[config.mk]
export PLATFORM = asap7
export DESIGN_NAME = hazard_gen_flat
export DESIGN_NICKNAME = d
export VERILOG_FILES = /design/src/rtl/hazard_gen_pkg.sv /design/src/rtl/hazard_gen_if.sv /design/src/rtl/hazard_gen_fwd_select.sv /design/src/rtl/hazard_gen.sv /design/src/flat_wrapper.sv
export SDC_FILE = /design/constraint.sdc
export NUM_CORES = 1
export LEC_CHECK = 0
export ABC_AREA = 1
export BUFFER_PORTS_ARGS = -buffer_cell BUFx2_ASAP7_75t_R
export CAP_MARGIN = 20
export CORE_UTILIZATION = 46
export CORNER = TC
export DETAILED_ROUTE_END_ITERATION = 8
export PLACE_DENSITY = 0.7
export SYNTH_ARGS = -nofsm -noshare
export SYNTH_HDL_FRONTEND = slang
export SYNTH_SLANG_ARGS = --single-unit
[constraint.sdc]
# times in ps, capacitances in fF
create_clock -name clk -period 480 [get_ports clk]
set_clock_uncertainty 5 [all_clocks]
set_input_delay 24 -clock clk [delete_from_list [all_inputs] [get_ports clk]]
set_output_delay 24 -clock clk [all_outputs]
set_load 5 [all_outputs]
[src/rtl/hazard_gen_pkg.sv]
// Shared hazard encoding and hazard-unit FSM state type.
// Code values are fixed because the pipeline decodes them directly.
package enum_helpers;

  typedef enum logic [3:0] {
    A_STALL      = 4'h0,
    B_STALL      = 4'h1,
    STALL_FROM_A = 4'h2,
    STALL_FROM_B = 4'h3,
    EX_MEM_A     = 4'h4,
    EX_MEM_B     = 4'h5,
    MEM_WB_A     = 4'h6,
    MEM_WB_B     = 4'h7,
    FORW_FROM_A  = 4'h8,
    HOLD_B       = 4'h9,
    B_INVALID    = 4'hA,
    NONE_h       = 4'hB
  } hazard_signal_t;

  // State names carry a prefix because HOLD_B is already a hazard code.
  typedef enum logic [1:0] {
    ST_RUN        = 2'd0,
    ST_LOAD_STALL = 2'd1,
    ST_HOLD_B     = 2'd2
  } hazard_state_t;

endpackage

[src/rtl/hazard_gen_if.sv]
// Hazard unit bundle: ID/EX/MEM operand and producer info in, forwarding and stall controls out.
interface hazard_gen_if #(
  parameter int REG_W = 5,
  parameter int CNT_W = 16
);
  logic [REG_W-1:0] id_a_rs1, id_a_rs2, id_b_rs1, id_b_rs2, id_a_rd;
  logic             id_a_valid, id_b_valid, id_a_memread;
  logic [REG_W-1:0] ex_a_rd, ex_b_rd;
  logic             ex_a_regwrite, ex_b_regwrite, ex_a_memread, ex_b_memread;
  logic [REG_W-1:0] mem_a_rd, mem_b_rd;
  logic             mem_a_regwrite, mem_b_regwrite;
  logic [3:0]       fwd_a1, fwd_a2, fwd_b1, fwd_b2;
  logic [3:0]       stall_code;
  logic             stall;
  logic             b_issue;
  logic [CNT_W-1:0] stall_cnt;

  modport master (
    output id_a_rs1, id_a_rs2, id_b_rs1, id_b_rs2, id_a_rd,
    output id_a_valid, id_b_valid, id_a_memread,
    output ex_a_rd, ex_b_rd, ex_a_regwrite, ex_b_regwrite, ex_a_memread, ex_b_memread,
    output mem_a_rd, mem_b_rd, mem_a_regwrite, mem_b_regwrite,
    input  fwd_a1, fwd_a2, fwd_b1, fwd_b2, stall_code, stall, b_issue, stall_cnt
  );

  modport slave (
    input  id_a_rs1, id_a_rs2, id_b_rs1, id_b_rs2, id_a_rd,
    input  id_a_valid, id_b_valid, id_a_memread,
    input  ex_a_rd, ex_b_rd, ex_a_regwrite, ex_b_regwrite, ex_a_memread, ex_b_memread,
    input  mem_a_rd, mem_b_rd, mem_a_regwrite, mem_b_regwrite,
    output fwd_a1, fwd_a2, fwd_b1, fwd_b2, stall_code, stall, b_issue, stall_cnt
  );
endinterface

[src/rtl/hazard_gen_fwd_select.sv]
// Per-operand forwarding source priority: slot-A ALU result, EX (B then A), MEM (B then A).
module fwd_select
  import enum_helpers::*;
#(
  parameter int REG_W = 5
) (
  input  logic [REG_W-1:0] rs,
  input  logic             valid,
  input  logic             a_fwd_en,
  input  logic [REG_W-1:0] id_a_rd,
  input  logic [REG_W-1:0] ex_a_rd,
  input  logic             ex_a_regwrite,
  input  logic [REG_W-1:0] ex_b_rd,
  input  logic             ex_b_regwrite,
  input  logic [REG_W-1:0] mem_a_rd,
  input  logic             mem_a_regwrite,
  input  logic [REG_W-1:0] mem_b_rd,
  input  logic             mem_b_regwrite,
  output hazard_signal_t   code
);

  function automatic logic hit(input logic [REG_W-1:0] rd, input logic we,
                               input logic [REG_W-1:0] src);
    return we && (rd != '0) && (rd == src);
  endfunction

  always_comb begin
    code = NONE_h;
    if (valid) begin
      if (hit(id_a_rd, a_fwd_en, rs))                code = FORW_FROM_A;
      else if (hit(ex_b_rd, ex_b_regwrite, rs))      code = EX_MEM_B;
      else if (hit(ex_a_rd, ex_a_regwrite, rs))      code = EX_MEM_A;
      else if (hit(mem_b_rd, mem_b_regwrite, rs))    code = MEM_WB_B;
      else if (hit(mem_a_rd, mem_a_regwrite, rs))    code = MEM_WB_A;
    end
  end

endmodule

[src/rtl/hazard_gen.sv]
// Dual-issue hazard unit: registered forwarding codes, load-use stall and slot-B hold sequencing.
module hazard_gen
  import enum_helpers::*;
#(
  parameter int REG_W = 5,
  parameter int CNT_W = 16
) (
  input logic         clk,
  input logic         reset,
  hazard_gen_if.slave bus
);

  // state         | meaning
  // ST_RUN        | evaluate ID bundle each cycle, issue or raise a stall/hold
  // ST_LOAD_STALL | one bubble cycle after a load-use stall
  // ST_HOLD_B     | slot A already issued; slot B issues alone this cycle

  hazard_state_t    state_q, state_d;
  hazard_signal_t   f_a1, f_a2, f_b1, f_b2;
  hazard_signal_t   fwd_a1_q, fwd_a2_q, fwd_b1_q, fwd_b2_q;
  hazard_signal_t   fwd_a1_d, fwd_a2_d, fwd_b1_d, fwd_b2_d;
  hazard_signal_t   stall_code;
  logic             stall, b_issue_q, b_issue_d;
  logic [CNT_W-1:0] cnt_q;
  logic             a_fwd_en, ex_a_ld, ex_b_ld, ld_a, ld_b, hold;

  assign a_fwd_en = bus.id_a_valid && !bus.id_a_memread && (state_q == ST_RUN);
  assign ex_a_ld  = bus.ex_a_regwrite && bus.ex_a_memread && (bus.ex_a_rd != '0);
  assign ex_b_ld  = bus.ex_b_regwrite && bus.ex_b_memread && (bus.ex_b_rd != '0);

  assign ld_a = bus.id_a_valid &&
                ((ex_a_ld && (bus.ex_a_rd == bus.id_a_rs1 || bus.ex_a_rd == bus.id_a_rs2)) ||
                 (ex_b_ld && (bus.ex_b_rd == bus.id_a_rs1 || bus.ex_b_rd == bus.id_a_rs2)));
  assign ld_b = bus.id_b_valid &&
                ((ex_a_ld && (bus.ex_a_rd == bus.id_b_rs1 || bus.ex_a_rd == bus.id_b_rs2)) ||
                 (ex_b_ld && (bus.ex_b_rd == bus.id_b_rs1 || bus.ex_b_rd == bus.id_b_rs2)));
  assign hold = bus.id_a_valid && bus.id_b_valid && bus.id_a_memread && (bus.id_a_rd != '0) &&
                (bus.id_a_rd == bus.id_b_rs1 || bus.id_a_rd == bus.id_b_rs2);

  fwd_select #(.REG_W(REG_W)) u_fwd_a1 (
    .rs(bus.id_a_rs1), .valid(bus.id_a_valid), .a_fwd_en(1'b0), .id_a_rd(bus.id_a_rd),
    .ex_a_rd(bus.ex_a_rd), .ex_a_regwrite(bus.ex_a_regwrite),
    .ex_b_rd(bus.ex_b_rd), .ex_b_regwrite(bus.ex_b_regwrite),
    .mem_a_rd(bus.mem_a_rd), .mem_a_regwrite(bus.mem_a_regwrite),
    .mem_b_rd(bus.mem_b_rd), .mem_b_regwrite(bus.mem_b_regwrite), .code(f_a1));
  fwd_select #(.REG_W(REG_W)) u_fwd_a2 (
    .rs(bus.id_a_rs2), .valid(bus.id_a_valid), .a_fwd_en(1'b0), .id_a_rd(bus.id_a_rd),
    .ex_a_rd(bus.ex_a_rd), .ex_a_regwrite(bus.ex_a_regwrite),
    .ex_b_rd(bus.ex_b_rd), .ex_b_regwrite(bus.ex_b_regwrite),
    .mem_a_rd(bus.mem_a_rd), .mem_a_regwrite(bus.mem_a_regwrite),
    .mem_b_rd(bus.mem_b_rd), .mem_b_regwrite(bus.mem_b_regwrite), .code(f_a2));
  fwd_select #(.REG_W(REG_W)) u_fwd_b1 (
    .rs(bus.id_b_rs1), .valid(bus.id_b_valid), .a_fwd_en(a_fwd_en), .id_a_rd(bus.id_a_rd),
    .ex_a_rd(bus.ex_a_rd), .ex_a_regwrite(bus.ex_a_regwrite),
    .ex_b_rd(bus.ex_b_rd), .ex_b_regwrite(bus.ex_b_regwrite),
    .mem_a_rd(bus.mem_a_rd), .mem_a_regwrite(bus.mem_a_regwrite),
    .mem_b_rd(bus.mem_b_rd), .mem_b_regwrite(bus.mem_b_regwrite), .code(f_b1));
  fwd_select #(.REG_W(REG_W)) u_fwd_b2 (
    .rs(bus.id_b_rs2), .valid(bus.id_b_valid), .a_fwd_en(a_fwd_en), .id_a_rd(bus.id_a_rd),
    .ex_a_rd(bus.ex_a_rd), .ex_a_regwrite(bus.ex_a_regwrite),
    .ex_b_rd(bus.ex_b_rd), .ex_b_regwrite(bus.ex_b_regwrite),
    .mem_a_rd(bus.mem_a_rd), .mem_a_regwrite(bus.mem_a_regwrite),
    .mem_b_rd(bus.mem_b_rd), .mem_b_regwrite(bus.mem_b_regwrite), .code(f_b2));

  always_comb begin
    state_d    = state_q;
    stall      = 1'b0;
    stall_code = NONE_h;
    fwd_a1_d   = f_a1;
    fwd_a2_d   = f_a2;
    fwd_b1_d   = bus.id_b_valid ? f_b1 : B_INVALID;
    fwd_b2_d   = bus.id_b_valid ? f_b2 : B_INVALID;
    b_issue_d  = bus.id_b_valid;
    case (state_q)
      ST_RUN: begin
        if (ld_a || ld_b) begin
          // Load-use wins over the slot-B hold; the whole bundle waits.
          stall      = 1'b1;
          stall_code = ld_a ? A_STALL : B_STALL;
          fwd_a1_d   = NONE_h;
          fwd_a2_d   = NONE_h;
          fwd_b1_d   = NONE_h;
          fwd_b2_d   = NONE_h;
          b_issue_d  = 1'b0;
          state_d    = ST_LOAD_STALL;
        end else if (hold) begin
          stall      = 1'b1;
          stall_code = HOLD_B;
          fwd_b1_d   = B_INVALID;
          fwd_b2_d   = B_INVALID;
          b_issue_d  = 1'b0;
          state_d    = ST_HOLD_B;
        end
      end
      ST_LOAD_STALL: begin
        fwd_a1_d  = NONE_h;
        fwd_a2_d  = NONE_h;
        fwd_b1_d  = NONE_h;
        fwd_b2_d  = NONE_h;
        b_issue_d = 1'b0;
        state_d   = ST_RUN;
      end
      ST_HOLD_B: begin
        fwd_a1_d = NONE_h;
        fwd_a2_d = NONE_h;
        state_d  = ST_RUN;
      end
      default: state_d = ST_RUN;
    endcase
    if (reset) begin
      stall      = 1'b0;
      stall_code = NONE_h;
    end
  end

  always_ff @(posedge clk) begin
    if (reset) begin
      state_q   <= ST_RUN;
      fwd_a1_q  <= NONE_h;
      fwd_a2_q  <= NONE_h;
      fwd_b1_q  <= NONE_h;
      fwd_b2_q  <= NONE_h;
      b_issue_q <= 1'b0;
      cnt_q     <= '0;
    end else begin
      state_q   <= state_d;
      fwd_a1_q  <= fwd_a1_d;
      fwd_a2_q  <= fwd_a2_d;
      fwd_b1_q  <= fwd_b1_d;
      fwd_b2_q  <= fwd_b2_d;
      b_issue_q <= b_issue_d;
      if (stall && (cnt_q != '1)) cnt_q <= cnt_q + 1'b1;
    end
  end

  assign bus.fwd_a1     = fwd_a1_q;
  assign bus.fwd_a2     = fwd_a2_q;
  assign bus.fwd_b1     = fwd_b1_q;
  assign bus.fwd_b2     = fwd_b2_q;
  assign bus.stall      = stall;
  assign bus.stall_code = stall_code;
  assign bus.b_issue    = b_issue_q;
  assign bus.stall_cnt  = cnt_q;

endmodule

[src/flat_wrapper.sv]
// flat-port wrapper written by rule: the top's interface ports become plain ports
module hazard_gen_flat import enum_helpers::*;
#(
  parameter int REG_W = 5,
  parameter int CNT_W = 16
)
  (clk, reset, bus_id_a_rs1, bus_id_a_rs2, bus_id_b_rs1, bus_id_b_rs2, bus_id_a_rd, bus_id_a_valid, bus_id_b_valid, bus_id_a_memread, bus_ex_a_rd, bus_ex_b_rd, bus_ex_a_regwrite, bus_ex_b_regwrite, bus_ex_a_memread, bus_ex_b_memread, bus_mem_a_rd, bus_mem_b_rd, bus_mem_a_regwrite, bus_mem_b_regwrite, bus_fwd_a1, bus_fwd_a2, bus_fwd_b1, bus_fwd_b2, bus_stall_code, bus_stall, bus_b_issue, bus_stall_cnt);
  hazard_gen_if #(.REG_W(REG_W), .CNT_W(CNT_W)) bus_i ();
  input logic clk;
  input logic reset;
  input wire logic [$bits(bus_i.id_a_rs1)-1:0] bus_id_a_rs1;
  input wire logic [$bits(bus_i.id_a_rs2)-1:0] bus_id_a_rs2;
  input wire logic [$bits(bus_i.id_b_rs1)-1:0] bus_id_b_rs1;
  input wire logic [$bits(bus_i.id_b_rs2)-1:0] bus_id_b_rs2;
  input wire logic [$bits(bus_i.id_a_rd)-1:0] bus_id_a_rd;
  input wire logic [$bits(bus_i.id_a_valid)-1:0] bus_id_a_valid;
  input wire logic [$bits(bus_i.id_b_valid)-1:0] bus_id_b_valid;
  input wire logic [$bits(bus_i.id_a_memread)-1:0] bus_id_a_memread;
  input wire logic [$bits(bus_i.ex_a_rd)-1:0] bus_ex_a_rd;
  input wire logic [$bits(bus_i.ex_b_rd)-1:0] bus_ex_b_rd;
  input wire logic [$bits(bus_i.ex_a_regwrite)-1:0] bus_ex_a_regwrite;
  input wire logic [$bits(bus_i.ex_b_regwrite)-1:0] bus_ex_b_regwrite;
  input wire logic [$bits(bus_i.ex_a_memread)-1:0] bus_ex_a_memread;
  input wire logic [$bits(bus_i.ex_b_memread)-1:0] bus_ex_b_memread;
  input wire logic [$bits(bus_i.mem_a_rd)-1:0] bus_mem_a_rd;
  input wire logic [$bits(bus_i.mem_b_rd)-1:0] bus_mem_b_rd;
  input wire logic [$bits(bus_i.mem_a_regwrite)-1:0] bus_mem_a_regwrite;
  input wire logic [$bits(bus_i.mem_b_regwrite)-1:0] bus_mem_b_regwrite;
  output wire logic [$bits(bus_i.fwd_a1)-1:0] bus_fwd_a1;
  output wire logic [$bits(bus_i.fwd_a2)-1:0] bus_fwd_a2;
  output wire logic [$bits(bus_i.fwd_b1)-1:0] bus_fwd_b1;
  output wire logic [$bits(bus_i.fwd_b2)-1:0] bus_fwd_b2;
  output wire logic [$bits(bus_i.stall_code)-1:0] bus_stall_code;
  output wire logic [$bits(bus_i.stall)-1:0] bus_stall;
  output wire logic [$bits(bus_i.b_issue)-1:0] bus_b_issue;
  output wire logic [$bits(bus_i.stall_cnt)-1:0] bus_stall_cnt;
  assign bus_i.id_a_rs1 = bus_id_a_rs1;
  assign bus_i.id_a_rs2 = bus_id_a_rs2;
  assign bus_i.id_b_rs1 = bus_id_b_rs1;
  assign bus_i.id_b_rs2 = bus_id_b_rs2;
  assign bus_i.id_a_rd = bus_id_a_rd;
  assign bus_i.id_a_valid = bus_id_a_valid;
  assign bus_i.id_b_valid = bus_id_b_valid;
  assign bus_i.id_a_memread = bus_id_a_memread;
  assign bus_i.ex_a_rd = bus_ex_a_rd;
  assign bus_i.ex_b_rd = bus_ex_b_rd;
  assign bus_i.ex_a_regwrite = bus_ex_a_regwrite;
  assign bus_i.ex_b_regwrite = bus_ex_b_regwrite;
  assign bus_i.ex_a_memread = bus_ex_a_memread;
  assign bus_i.ex_b_memread = bus_ex_b_memread;
  assign bus_i.mem_a_rd = bus_mem_a_rd;
  assign bus_i.mem_b_rd = bus_mem_b_rd;
  assign bus_i.mem_a_regwrite = bus_mem_a_regwrite;
  assign bus_i.mem_b_regwrite = bus_mem_b_regwrite;
  assign bus_fwd_a1 = bus_i.fwd_a1;
  assign bus_fwd_a2 = bus_i.fwd_a2;
  assign bus_fwd_b1 = bus_i.fwd_b1;
  assign bus_fwd_b2 = bus_i.fwd_b2;
  assign bus_stall_code = bus_i.stall_code;
  assign bus_stall = bus_i.stall;
  assign bus_b_issue = bus_i.b_issue;
  assign bus_stall_cnt = bus_i.stall_cnt;
  hazard_gen #(.REG_W(REG_W), .CNT_W(CNT_W)) u_core (.clk(clk), .reset(reset), .bus(bus_i));
endmodule
---- Yosys cells after proc, flatten, opt, wreduce, memory -nomap -nowiden ----
Cells that the tools add are included.
storage, ports and cells
  register bits after elaboration ......... 35
  word-level logic and storage cells ...... 136
cells by class
  add/sub/neg operators ................... 1
  equal/unequal tests ..................... 21
  muxes and demuxes ....................... 46
  bitwise operators ....................... 1
  reductions and logical operators ........ 59
operators with widths
  operator                                                                count
  4-bit 2-to-1 mux                                                        31
  5-bit equality test                                                     18
  1-bit logical AND                                                       40
  4-bit one-hot mux with 2 select lines                                   4
  5-bit nonzero test                                                      5
  16-bit by 1-bit adder with 16-bit output (second input constant)        1
  16-bit inequality test (second input constant)                          1
  1-bit 2-to-1 mux                                                        9
  1-bit logical OR                                                        8
  2-bit OR reduction                                                      2
  3-bit OR reduction                                                      1
  2-bit by 1-bit equality test with 1-bit output (second input constant)  1
  2-bit equality test (second input constant)                             1
  2-bit zero test                                                         1
  2-bit 2-to-1 mux                                                        1
  1-bit one-hot mux with 2 select lines                                   1
  2-bit nonzero test                                                      1
  1-bit zero test                                                         1
  1-bit inverter                                                          1

---- Longest topological paths before layout ----
Gate-level depths: netlist (run 1).
  depth after elaboration ................. 12
  gate-level depth with buffers ........... 13

---- Modules after synthesis ----
A second synthesis (run 1) with hierarchy kept.
second synthesis, totals
  cell total of the unflattened synthesis .. 681
  area total of the unflattened synthesis .. 83.325 um^2
modules (own cells, without submodules)
  module      instances  cells each  area an instance (um^2)  seq. area each (um^2)
  hazard_gen  1          337         44.134                   10.206
  fwd_select  4          86          9.798                    0.000

---- Worst setup path after synthesis (run 1) ----
OpenSTA, ideal clock, no wires.
  path type ............................... reg2reg
  from .................................... register u_core.cnt_q[0], in the netlist u_core.bus.stall_cnt[0]
  to ...................................... register u_core.cnt_q[10], in the netlist u_core.bus.stall_cnt[10]
  data arrival time ....................... 299.3 ps
  slack ................................... 154.2 ps
  cell stages (with the launch flop) ...... 11
  path buffers ............................ 1
  period minus slack after synthesis ...... 325.8 ps
  path through ............................ DFFHQNx1 -> NOR2x1 -> AND3x1 -> NAND2x1 -> NOR2x2 -> NAND3x1 -> NOR3x1 -> INVx2 -> BUFx6f -> NAND3x1 -> AOI21x1
on the way
  word-level cells in the longest chain between the ends .. 2
  elaborated cells between the ends (all ways) .. 3
  those cells by class .................... add/sub (1); eq/ne (1); reduce/logical (1)
ends and longest elaborated chain
  item                                                                              RTL line           RTL
  start, declared                                                                   hazard_gen.sv:24   logic [CNT_W-1:0] cnt_q;
  start signal, assigned                                                            hazard_gen.sv:132  if (stall && (cnt_q != '1)) cnt_q <= cnt_q + 1'b1;
  branches (longest 2 deep; another with 16-bit by 1-bit adder with 16-bit output)  -
Several ways; the timed one is not identified.
A chain may end at the register's enable or synchronous reset.

---- Worst setup path in the final report (run 1) ----
  from .................................... register u_core.cnt_q[0], in the netlist u_core.bus.stall_cnt[0]
  to ...................................... register u_core.cnt_q[0], in the netlist u_core.bus.stall_cnt[0]
Same word-level chain as after synthesis.

==> results of run 1 <==
how the worst min path moves through the flow:
| stage | start | cells past startpoint | end | slack (ps) |
|---|---|---|---|---|
| 6_report | bus_id_a_valid | 3 | u_core.state_q[0]$_SDFFE_PP0P_ | 5 |
| 5_1_grt | bus_id_a_valid | 3 | u_core.state_q[0]$_SDFFE_PP0P_ | 2 |
| 4_1_cts | bus_id_a_valid | 3 | u_core.state_q[0]$_SDFFE_PP0P_ | 3 |
| 3_5_place_dp | u_core.bus.stall_cnt[15]$_SDFFE_PP0P_ | 1 | u_core.bus.stall_cnt[15]$_SDFFE_PP0P_ | 59 |
| 3_3_place_gp | u_core.bus.stall_cnt[15]$_SDFFE_PP0P_ | 1 | u_core.bus.stall_cnt[15]$_SDFFE_PP0P_ | 59 |
| 2_1_floorplan | bus_id_b_valid | 2 | u_core.state_q[0]$_SDFFE_PP0P_ | 32 |
cell usage in the layout, fill, tap and decap left out, types with 5 or more instances in the layout:
master,instances
BUFx4,5
AO21x1,6
NAND2x1,26
BUFx2,93
INVx1,75
NAND3x1,27
OR3x1,5
AND3x1,16
AOI21x1,30
XOR2x2,72
NOR2x1,50
XNOR2x2,33
DFFHQNx1,35
AND2x2,10
OAI21x1,32
cell families after synthesis:
kind of cell	synth area share, %
XOR/XNOR	29.3
buffers and inverters	9.67
flip-flops	17.8
AND/OR/NAND/NOR	28.7
AO/OA/AOI/OAI	14.5
other	0.0761
synthesized netlist by cell type, drive strengths merged:
master	n	area (um2)
INV	82	3.73
XOR2	72	11.5
NOR2	54	4.96
DFFHQN	35	10.2
XNOR2	33	5.29
OAI21	32	3.73
AOI21	30	3.50
NAND2	28	2.57
NAND3	27	4.33
BUF	18	1.82
AND3	16	1.40
AND2	10	0.875
AO21	6	0.525
OR3	5	0.437
OR2	4	0.350
OR4	4	0.408
NOR3	3	0.612
OA21	3	0.306
AND5	2	0.233
OR5	2	0.233
AND4	1	0.102
OA211	1	0.117
OAI22	1	0.146
TIELO	1	0.0437
flip-flops by register name, summed over array words and instances (netlist names):
| name | count |
|---|---|
| u_core.bus.fwd_a1 | 4 |
| u_core.bus.fwd_b1 | 4 |
| u_core.state_q | 2 |
| u_core.bus.b_issue | 1 |
| u_core.bus.fwd_b2 | 4 |
| u_core.bus.fwd_a2 | 4 |
| u_core.bus.stall_cnt | 16 |
power breakdown:
part	switching [uW]	internal, uW	leakage, uW
Combinational	46.3	46.3	0.0465
Sequential	0.483	87.5	0.00761
Clock	29.4	32.1	0.00112
Total	76.2	166	0.0552
routing by layer:
layer	up-vias	wire length [um]	track usage, %
M2	2067	468	18.4
M6	0	0	0
M3	156	517	14.9
M7	-	0	0
M1	1620	-	-
M5	0	52	3.12
M4	49	63	1.97
area by class of cell:
class                   count  area share [%]
inverters                  82            5.67
tie cells                   1          0.0665
clock buffers               7            1.26
well taps                  82            3.63
multi-input cells         334            63.3
clock inverters             1           0.111
repair buffers             94            10.4
flip-flops and latches     35            15.5
through the flow:
step | cells | power [uW]
6_report | 636 | 242
5_1_grt | 636 | 250
4_1_cts | 636 | 243
3_5_place_dp | 627 | 184
3_3_place_gp | 627 | 183
2_1_floorplan | 470 | 166
worst max-delay path, cell delays in order, from the launching register on:
cell and delay [ps]:
DFFHQNx1 66, NOR2x1 31, AND3x1 30, NAND2x1 24, NOR2x2 24, NAND3x1 33, NOR3x1 45, INVx2 57
OAI21x1 35, OAI21x1 20, NOR2x1 12
what timing repair did:
action,in CTS,in global routing
resized for setup,0,0
endpoints found under the setup margin,0,0
hold endpoints to repair,1,0
setup buffers,0,0
hold buffers,1,0
==> impl_metrics.toml, run 1 <==
[job]
maxCapViolCount = 0

[place]
io_buffers = 92
place_area_um2 = 64.8
hpwlAfterDp_um = 953
dp_slack_ps = 97.0
gp_congestion = 0.553

[clock_tree]
clk_pin_slew_ps = 22
clock_path_buffers = 2
htreeDepth = 2
cts_root_buf = "BUFx4"
cts.sinks = 35
cts_tree = "done"
cts_made_buffers = 5
clk_latency_ps = 56

[worst_hold_path]
worstHoldPathType = "in2reg"

[synth]
avgSynthCellArea_um2 = 0.122
postSynthCellCount = 470
synth_area_um2 = 57.5
ys.warnings.count = 1
synth_cell_type_count = 32
synth_nets = 526
ys_seq_elements = 35
synth_seq_area_share_pct = 17.8

[layout]
n_antenna_cell = 0
syn_to_final_growth_pct = 14.5
final_util_pct = 53.4
drive_gt1_share_pct = 43.1
final_nets = 609
multi_input_area_um2 = 41.7
seqCellArea_um2 = 10.2
fin_area_um2 = 65.8
fill_cells = 664

[power_and_ir_drop]
leakage_uw = 0.0552
ir_worst_vdd_v = 0.00238
pwr_density_cell_nw_per_um2 = 3680

[timing]
layout_setup_ws_ps = 92.0
final_hold_viol_count = 0
relSlewSlack_pct = 52.1
tightestPinTransition_ps = 153
fin_crit_sh_pct = 80.8
fmax_ghz = 2.58
rsz0062_at_grt = "no"
period_needed_ps = 388
finalSetupTns_ps = 0
finalMaxSlewViolations = 0
setup_viol = 0
timing.hold.ws_ps = 4.80

[worst_setup_path]
crit_arrival_ps = 437
path_class = "reg2reg"
r2r_end = "u_core.bus.stall_cnt[0]$_SDFFE_PP0P_"
critPathLaunch = "u_core.bus.stall_cnt[0]$_SDFFE_PP0P_"
rr_worst_depth = 10
r2r_slack_ps = 92
crit_fanout = 12
worstSetupEndpointType = "register"
worst_setup_path_start_kind = "register"
required_ps = 529
r2r-start = "u_core.bus.stall_cnt[0]$_SDFFE_PP0P_"
cp-endpoint = "u_core.bus.stall_cnt[0]$_SDFFE_PP0P_"

[routing]
post_drt_wl_per_cell_um = 1.73
ant_nets = 0
drc_errors = 0
dr.pass1.iters = 4
drt_wl_total_um = 1100
vias = 3892
drt_iter0_drc = 50
vias_per_cell = 6.12

[floorplan]
fp.dieH_um = 13.2
die_w_um = 13.2
core_um2 = 123
ioPinCount = 94
dieArea_um2 = 174
rows = 41
start_util_pct = 46.7

[grt]
grt_max_degree = 16
grt_pass1_vias = 3726
grt.overflow.total = 0
grt_pass1_wl_um = 1770
grtUsageTotal_pct = 7.83

[run_status]
status = "complete, no violations"
No activity file was read; power rests on OpenSTA's default activity.
==> run 2: changes to the inputs <==
--- a/config.mk
+++ b/config.mk
@@ -11,7 +11,7 @@
 export CORE_UTILIZATION = 46
 export CORNER = TC
 export DETAILED_ROUTE_END_ITERATION = 8
-export PLACE_DENSITY = 0.7
+export PLACE_DENSITY = 0.73
 export SYNTH_ARGS = -nofsm -noshare
 export SYNTH_HDL_FRONTEND = slang
 export SYNTH_SLANG_ARGS = --single-unit
==> constraint.sdc (replaced) <==
# times in ps, capacitances in fF
create_clock -name clk -period 330 [get_ports clk]
set_clock_uncertainty 5 [all_clocks]
set_input_delay 16.5 -clock clk [delete_from_list [all_inputs] [get_ports clk]]
set_output_delay 16.5 -clock clk [all_outputs]
set_load 5 [all_outputs]
==> run 2 against run 1 <==
Effect of this change:
- wire length shrank 2.0%
- highest routed layer unchanged
- clock-buffer cell count up 1
- maximum frequency grew 22%
- cell count rose by 1.3%
- worst hold slack better by 6.4 ps
- sequential share of layout area down 0.17 points
- critical path type unchanged
- register-to-register slack worse by 80 ps
- die area unchanged
- clock power up 33%
- worst setup slack worse by 80 ps
==> impl_metrics.toml, run 2 (synthesis results as in run 1) <==
[power_and_ir_drop]
pwr_density_cell_nw_per_um2 = 5190
pwr-share-comb_pct = 39.2
ir_worst_vdd_v = 0.00334
internal_power_uw = 237
leakage_uw = 0.0566
switching_share_pct = 31.3
p_seq_share_pct = 37.1
clockPowerShare_pct = 23.7
switching_power_uw = 108

[layout]
fill_cells = 673
final_cell_mix = "BUFx2 (96), INVx1 (75), XOR2x2 (72), NOR2x1 (50), DFFHQNx1 (35)"
fin_area_um2 = 66.5
multi_input_area_um2 = 41.7
final_nets = 617
n_antenna_cell = 0
seqCellArea_um2 = 10.2
drive_gt1_share_pct = 44.1
final_common_cell = "BUFx2"
syn_to_final_growth_pct = 15.8
largest_reg_flops = 16

[routing]
ant_nets = 0
m2_length_um = 431
vias_per_cell = 6.03
drt_wl_total_um = 1080
drc_errors = 0
drt_iter0_drc = 28
vias = 3886
wl_m4_um = 82
post_drt_wl_per_cell_um = 1.68
m3_length_um = 510
dr.pass1.iters = 2

[floorplan]
ioPinCount = 94
start_util_pct = 46.7
fp.dieH_um = 13.2
dieArea_um2 = 174
rows = 41
die_w_um = 13.2
core_um2 = 123

[grt]
grt_max_degree = 15
grtUsageTotal_pct = 7.82
grt_pass1_wl_um = 1780
grt.overflow.total = 0
grt_pass1_vias = 3806

[worst_setup_path]
slowest_stage = "DFFHQNx1"
worstSetupEndpointType = "register"
cp_num_buf_inv = 2
crit_top_cell = "NAND3x1"
crit_arrival_ps = 356
worst_setup_path_start_kind = "register"
crit_fanout = 11
required_ps = 368
path_class = "reg2reg"
worst_path_largest_cell_delay_ps = 65
r2r_slack_ps = 12
cp_top_family = "simple AND/OR/NAND/NOR gates"
path_cells = "NOR2x1, AND3x1, NAND2x1, NOR2x2, NAND3x1, NOR3x1, INVx2, BUFx6f, NAND3x1, AOI21x1"

[timing]
tightestPinTransition_ps = 63.9
fmax_ghz = 3.14
final_hold_viol_count = 0
rsz0062_at_grt = "no"
relSlewSlack_pct = 80.0
fin_crit_sh_pct = 96.4
layout_setup_ws_ps = 11.8
setup_viol = 0
finalSetupTns_ps = 0
period_needed_ps = 318
finalMaxSlewViolations = 0

[place]
dp_slack_ps = 12.5
place_area_um2 = 65.5
io_buffers = 92
hpwlAfterDp_um = 952
gp_congestion = 0.561

[clock_tree]
clk_latency_ps = 55
cts_made_buffers = 5
cts.sinks = 35
cts_root_buf = "BUFx4"
post-cts-setup-buffers = 0
cts_tree = "done"
clk_pin_slew_ps = 21
clock_path_buffers = 2
htreeDepth = 2

[run_status]
status = "complete, no violations"

[worst_hold_path]
worstHoldPathType = "in2reg"

[job]
maxCapViolCount = 0
## run 2: changes by cell type in the layout (fill, tap and decap cells not counted), sizes merged
cell | previous run | this run
INV | 83 | 82
BUF | 101 | 110
## run 2: power by group through the flow
stage / clock network [uW] / registers (uW) / logic, uW
after floorplan: 0 / 133 / 108
after global placement: 0 / 133 / 134
after detailed placement: 0 / 133 / 135
after CTS: 83.4 / 128 / 136
after global routing: 87.9 / 128 / 142
final: 81.9 / 128 / 136
## run 2: per-stage QoR
stage               cells  power [uW]  hold WS (ps)  utilization, %
floorplan             470         241          24.3               -
global placement      633         267          50.6            53.2
detailed placement    633         269          50.5            53.2
CTS                   644         348          10.1            54.0
global route          644         357          12.1            54.0
finish                644         346          11.2            54.0
## run 2: path summary, 6_finish.rpt
path / cells past startpoint / to / from
worst min register to register: 1 / u_core.bus.stall_cnt[15]$_SDFFE_PP0P_ / u_core.bus.stall_cnt[15]$_SDFFE_PP0P_
worst max register to register: 10 / u_core.bus.stall_cnt[9]$_SDFFE_PP0P_ / u_core.bus.stall_cnt[0]$_SDFFE_PP0P_
worst min-delay path: 4 / u_core.state_q[1]$_SDFFE_PP0P_ / bus_id_a_valid
worst max-delay path: 10 / u_core.bus.stall_cnt[9]$_SDFFE_PP0P_ / u_core.bus.stall_cnt[0]$_SDFFE_PP0P_
## run 2: per-layer routing
metal | vias to the layer above | GRT usage (%) | share of wire, %
M1 | 1637 | - | -
M2 | 1991 | 17.9 | 40
M3 | 206 | 15.2 | 47
M4 | 52 | 1.99 | 7.6
M5 | 0 | 3.14 | 5.2
M6 | 0 | 0 | 0
M7 | - | 0 | 0
## run 2: what timing repair did
item,CTS,global route
hold buffers,3,0
gates resized for setup,0,1
hold endpoints to repair,7,0
endpoints found under the setup margin,0,1
## run 2: layout make-up
cell class / instances / share of cell area, %
clock buffer: 8 / 1.23
inverter: 82 / 5.61
multi-input combinational: 334 / 62.7
sequential: 35 / 15.3
tap: 82 / 3.59
tie: 1 / 0.0657
timing repair buffer: 102 / 11.5
## run 2: worst register-to-register path, delay by kind of cell, from the launching register on
kind	cells	stage delay (ps)
buffers and inverters	2	47
AO/OA/AOI/OAI	1	13
flip-flops	1	65
AND/OR/NAND/NOR	7	176
==> run 3: changes to the inputs <==
--- a/config.mk
+++ b/config.mk
@@ -8,9 +8,12 @@
 export ABC_AREA = 1
 export BUFFER_PORTS_ARGS = -buffer_cell BUFx2_ASAP7_75t_R
 export CAP_MARGIN = 20
+export CORE_ASPECT_RATIO = 2
+export CORE_MARGIN = 0.75
 export CORE_UTILIZATION = 46
 export CORNER = TC
 export DETAILED_ROUTE_END_ITERATION = 8
+export GPL_TIMING_DRIVEN = 0
 export PLACE_DENSITY = 0.73
 export SYNTH_ARGS = -nofsm -noshare
 export SYNTH_HDL_FRONTEND = slang
==> run 3 against run 2 <==
Effect of this change:
- die area is 6.3% lower
- non-clock buffer count grew 3
- maximum frequency increased by 0.36%
- worst hold slack got worse by 2.0 ps
- via count barely moved
- critical path depth stayed put
- total power increased by 1.1%
- design area rose by 2.7%
- sequential share of layout area shrank 0.40 points
- utilization grew 1.3 points
- clock power grew 0.5%
- sequential power about the same
- largest cell class unchanged
==> impl_metrics.toml, run 3 (synthesis results as in run 1) <==
[worst_setup_path]
crit_cells = 10
cp_num_buf_inv = 2
crit_fanout = 10
path_cells = "NOR2x1, AND3x1, NAND2x1, NOR2x2, NAND3x2, NOR3x2, INVx2, BUFx6f, NAND3x1, AOI21x1"
critPathLaunch = "u_core.bus.stall_cnt[1]$_SDFFE_PP0P_"
r2r_end = "u_core.bus.stall_cnt[9]$_SDFFE_PP0P_"
cp-endpoint = "u_core.bus.stall_cnt[9]$_SDFFE_PP0P_"
worst_path_largest_cell_delay_ps = 58
slowest_stage = "DFFHQNx1"
worst_setup_path_start_kind = "register"
r2r-start = "u_core.bus.stall_cnt[1]$_SDFFE_PP0P_"
cp_top_family = "simple AND/OR/NAND/NOR gates"
rr_worst_depth = 10
crit_arrival_ps = 353
path_class = "reg2reg"
r2r_slack_ps = 13
required_ps = 366
worstSetupEndpointType = "register"

[power_and_ir_drop]
leakage_uw = 0.0577
finalPower_uw = 349
pwr_density_cell_nw_per_um2 = 5120
ir_worst_vdd_v = 0.00142

[clock_tree]
clk_latency_ps = 56
cts_tree = "done"
clk_pin_slew_ps = 21
htreeDepth = 2
cts_root_buf = "BUFx4"
clock_path_buffers = 2
cts.sinks = 35
cts_made_buffers = 5

[routing]
wl_m4_um = 58
m2_length_um = 319
dr.pass1.iters = 3
drt_iter0_drc = 52
ant_nets = 0
drt_wl_total_um = 1180
vias = 3888
post_drt_wl_per_cell_um = 1.73
drc_errors = 0
m3_length_um = 712
vias_per_cell = 5.71

[layout]
largest_reg_flops = 16
final_common_cell = "BUFx2"
drive_gt1_share_pct = 44.6
syn_to_final_growth_pct = 18.9
final_nets = 620
final_cell_mix = "BUFx2 (90), INVx1 (75), XOR2x2 (72), NOR2x1 (50), DFFHQNx1 (35)"
n_antenna_cell = 0

[grt]
grtUsageTotal_pct = 9.22
grt_pass1_vias = 4117
grt_max_degree = 11
grt.overflow.total = 0
grt_pass1_wl_um = 1860

[floorplan]
dieArea_um2 = 163
rows = 58
ioPinCount = 94
start_util_pct = 46.6
fp.dieH_um = 17.3
core_um2 = 123
die_w_um = 9.40

[timing]
setup_viol = 0
timing.hold.ws_ps = 9.19
fin_crit_sh_pct = 96.1
finalMaxSlewViolations = 0
final_hold_viol_count = 0
finalSetupTns_ps = 0
tightestPinTransition_ps = 66.7
period_needed_ps = 317
rsz0062_at_grt = "no"
relSlewSlack_pct = 79.1
fmax_ghz = 3.15

[place]
hpwlAfterDp_um = 1070
io_buffers = 80
gp_congestion = 0.605

[worst_hold_path]
hold_start = "reset"
worstHoldPathType = "in2reg"

[run_status]
status = "complete, no violations"

[job]
maxCapViolCount = 0
## run 3: cell type report
class | instances | area, um2
fillers | 709 | 55.1
multi-input cells | 334 | 41.9
flip-flops and latches | 35 | 10.2
repair buffers | 87 | 6.39
inverters | 82 | 3.73
well taps | 116 | 3.38
plain buffers | 18 | 1.82
clock buffers | 8 | 0.816
tie cells | 1 | 0.0437
## run 3: where the power goes
part           internal, uW  total (uW)  switching, uW
sequential              127         128          0.625
clock                  41.4        82.3           40.9
combinational          70.0         139           69.1
## run 3: worst min-delay path by stage
stage                                             to  slack, ps  depth (start not counted)
2_1_floorplan         u_core.state_q[0]$_SDFFE_PP0P_         24                          2
3_3_place_gp   u_core.bus.stall_cnt[13]$_SDFFE_PP0P_         39                          2
4_1_cts               u_core.state_q[1]$_SDFFE_PP0P_          8                          4
6_report             u_core.bus.fwd_b2[0]$_SDFF_PP1_          9                          4
3_5_place_dp   u_core.bus.stall_cnt[12]$_SDFFE_PP0P_         40                          2
5_1_grt              u_core.bus.fwd_b2[0]$_SDFF_PP1_         10                          4
## run 3: what timing repair did
item	in CTS	in global routing
setup buffers	1	2
hold buffers	4	0
setup endpoints to repair	14	11
hold endpoints to repair	5	0
pin swaps	2	0
cloned	0	0
gates resized for setup	2	0
## run 3: worst min-delay path, delay by kind of cell
kind,cells,cell delay (ps)
buf+inv,2,39
compound gates,1,9
simple gates,1,18
## run 3: stage by stage
step | util [%] | cells | setup slack [ps] | area (um2)
2_1_floorplan | - | 470 | 4.21 | 57.5
3_3_place_gp | 54.0 | 666 | -20.3 | 66.7
3_5_place_dp | 54.0 | 666 | -21.6 | 66.7
4_1_cts | 55.2 | 679 | 7.37 | 68.1
5_1_grt | 55.3 | 681 | 0.603 | 68.3
6_report | 55.3 | 681 | 13.0 | 68.3
## run 3: per-layer routing
metal,vias to the layer above,GRT usage (%),share of wire [%]
M5,0,5.34,7.6
M2,2014,13.4,27
M3,168,23.3,60
M7,-,0,0
M4,65,1.82,4.9
M1,1641,-,-
M6,0,0,0
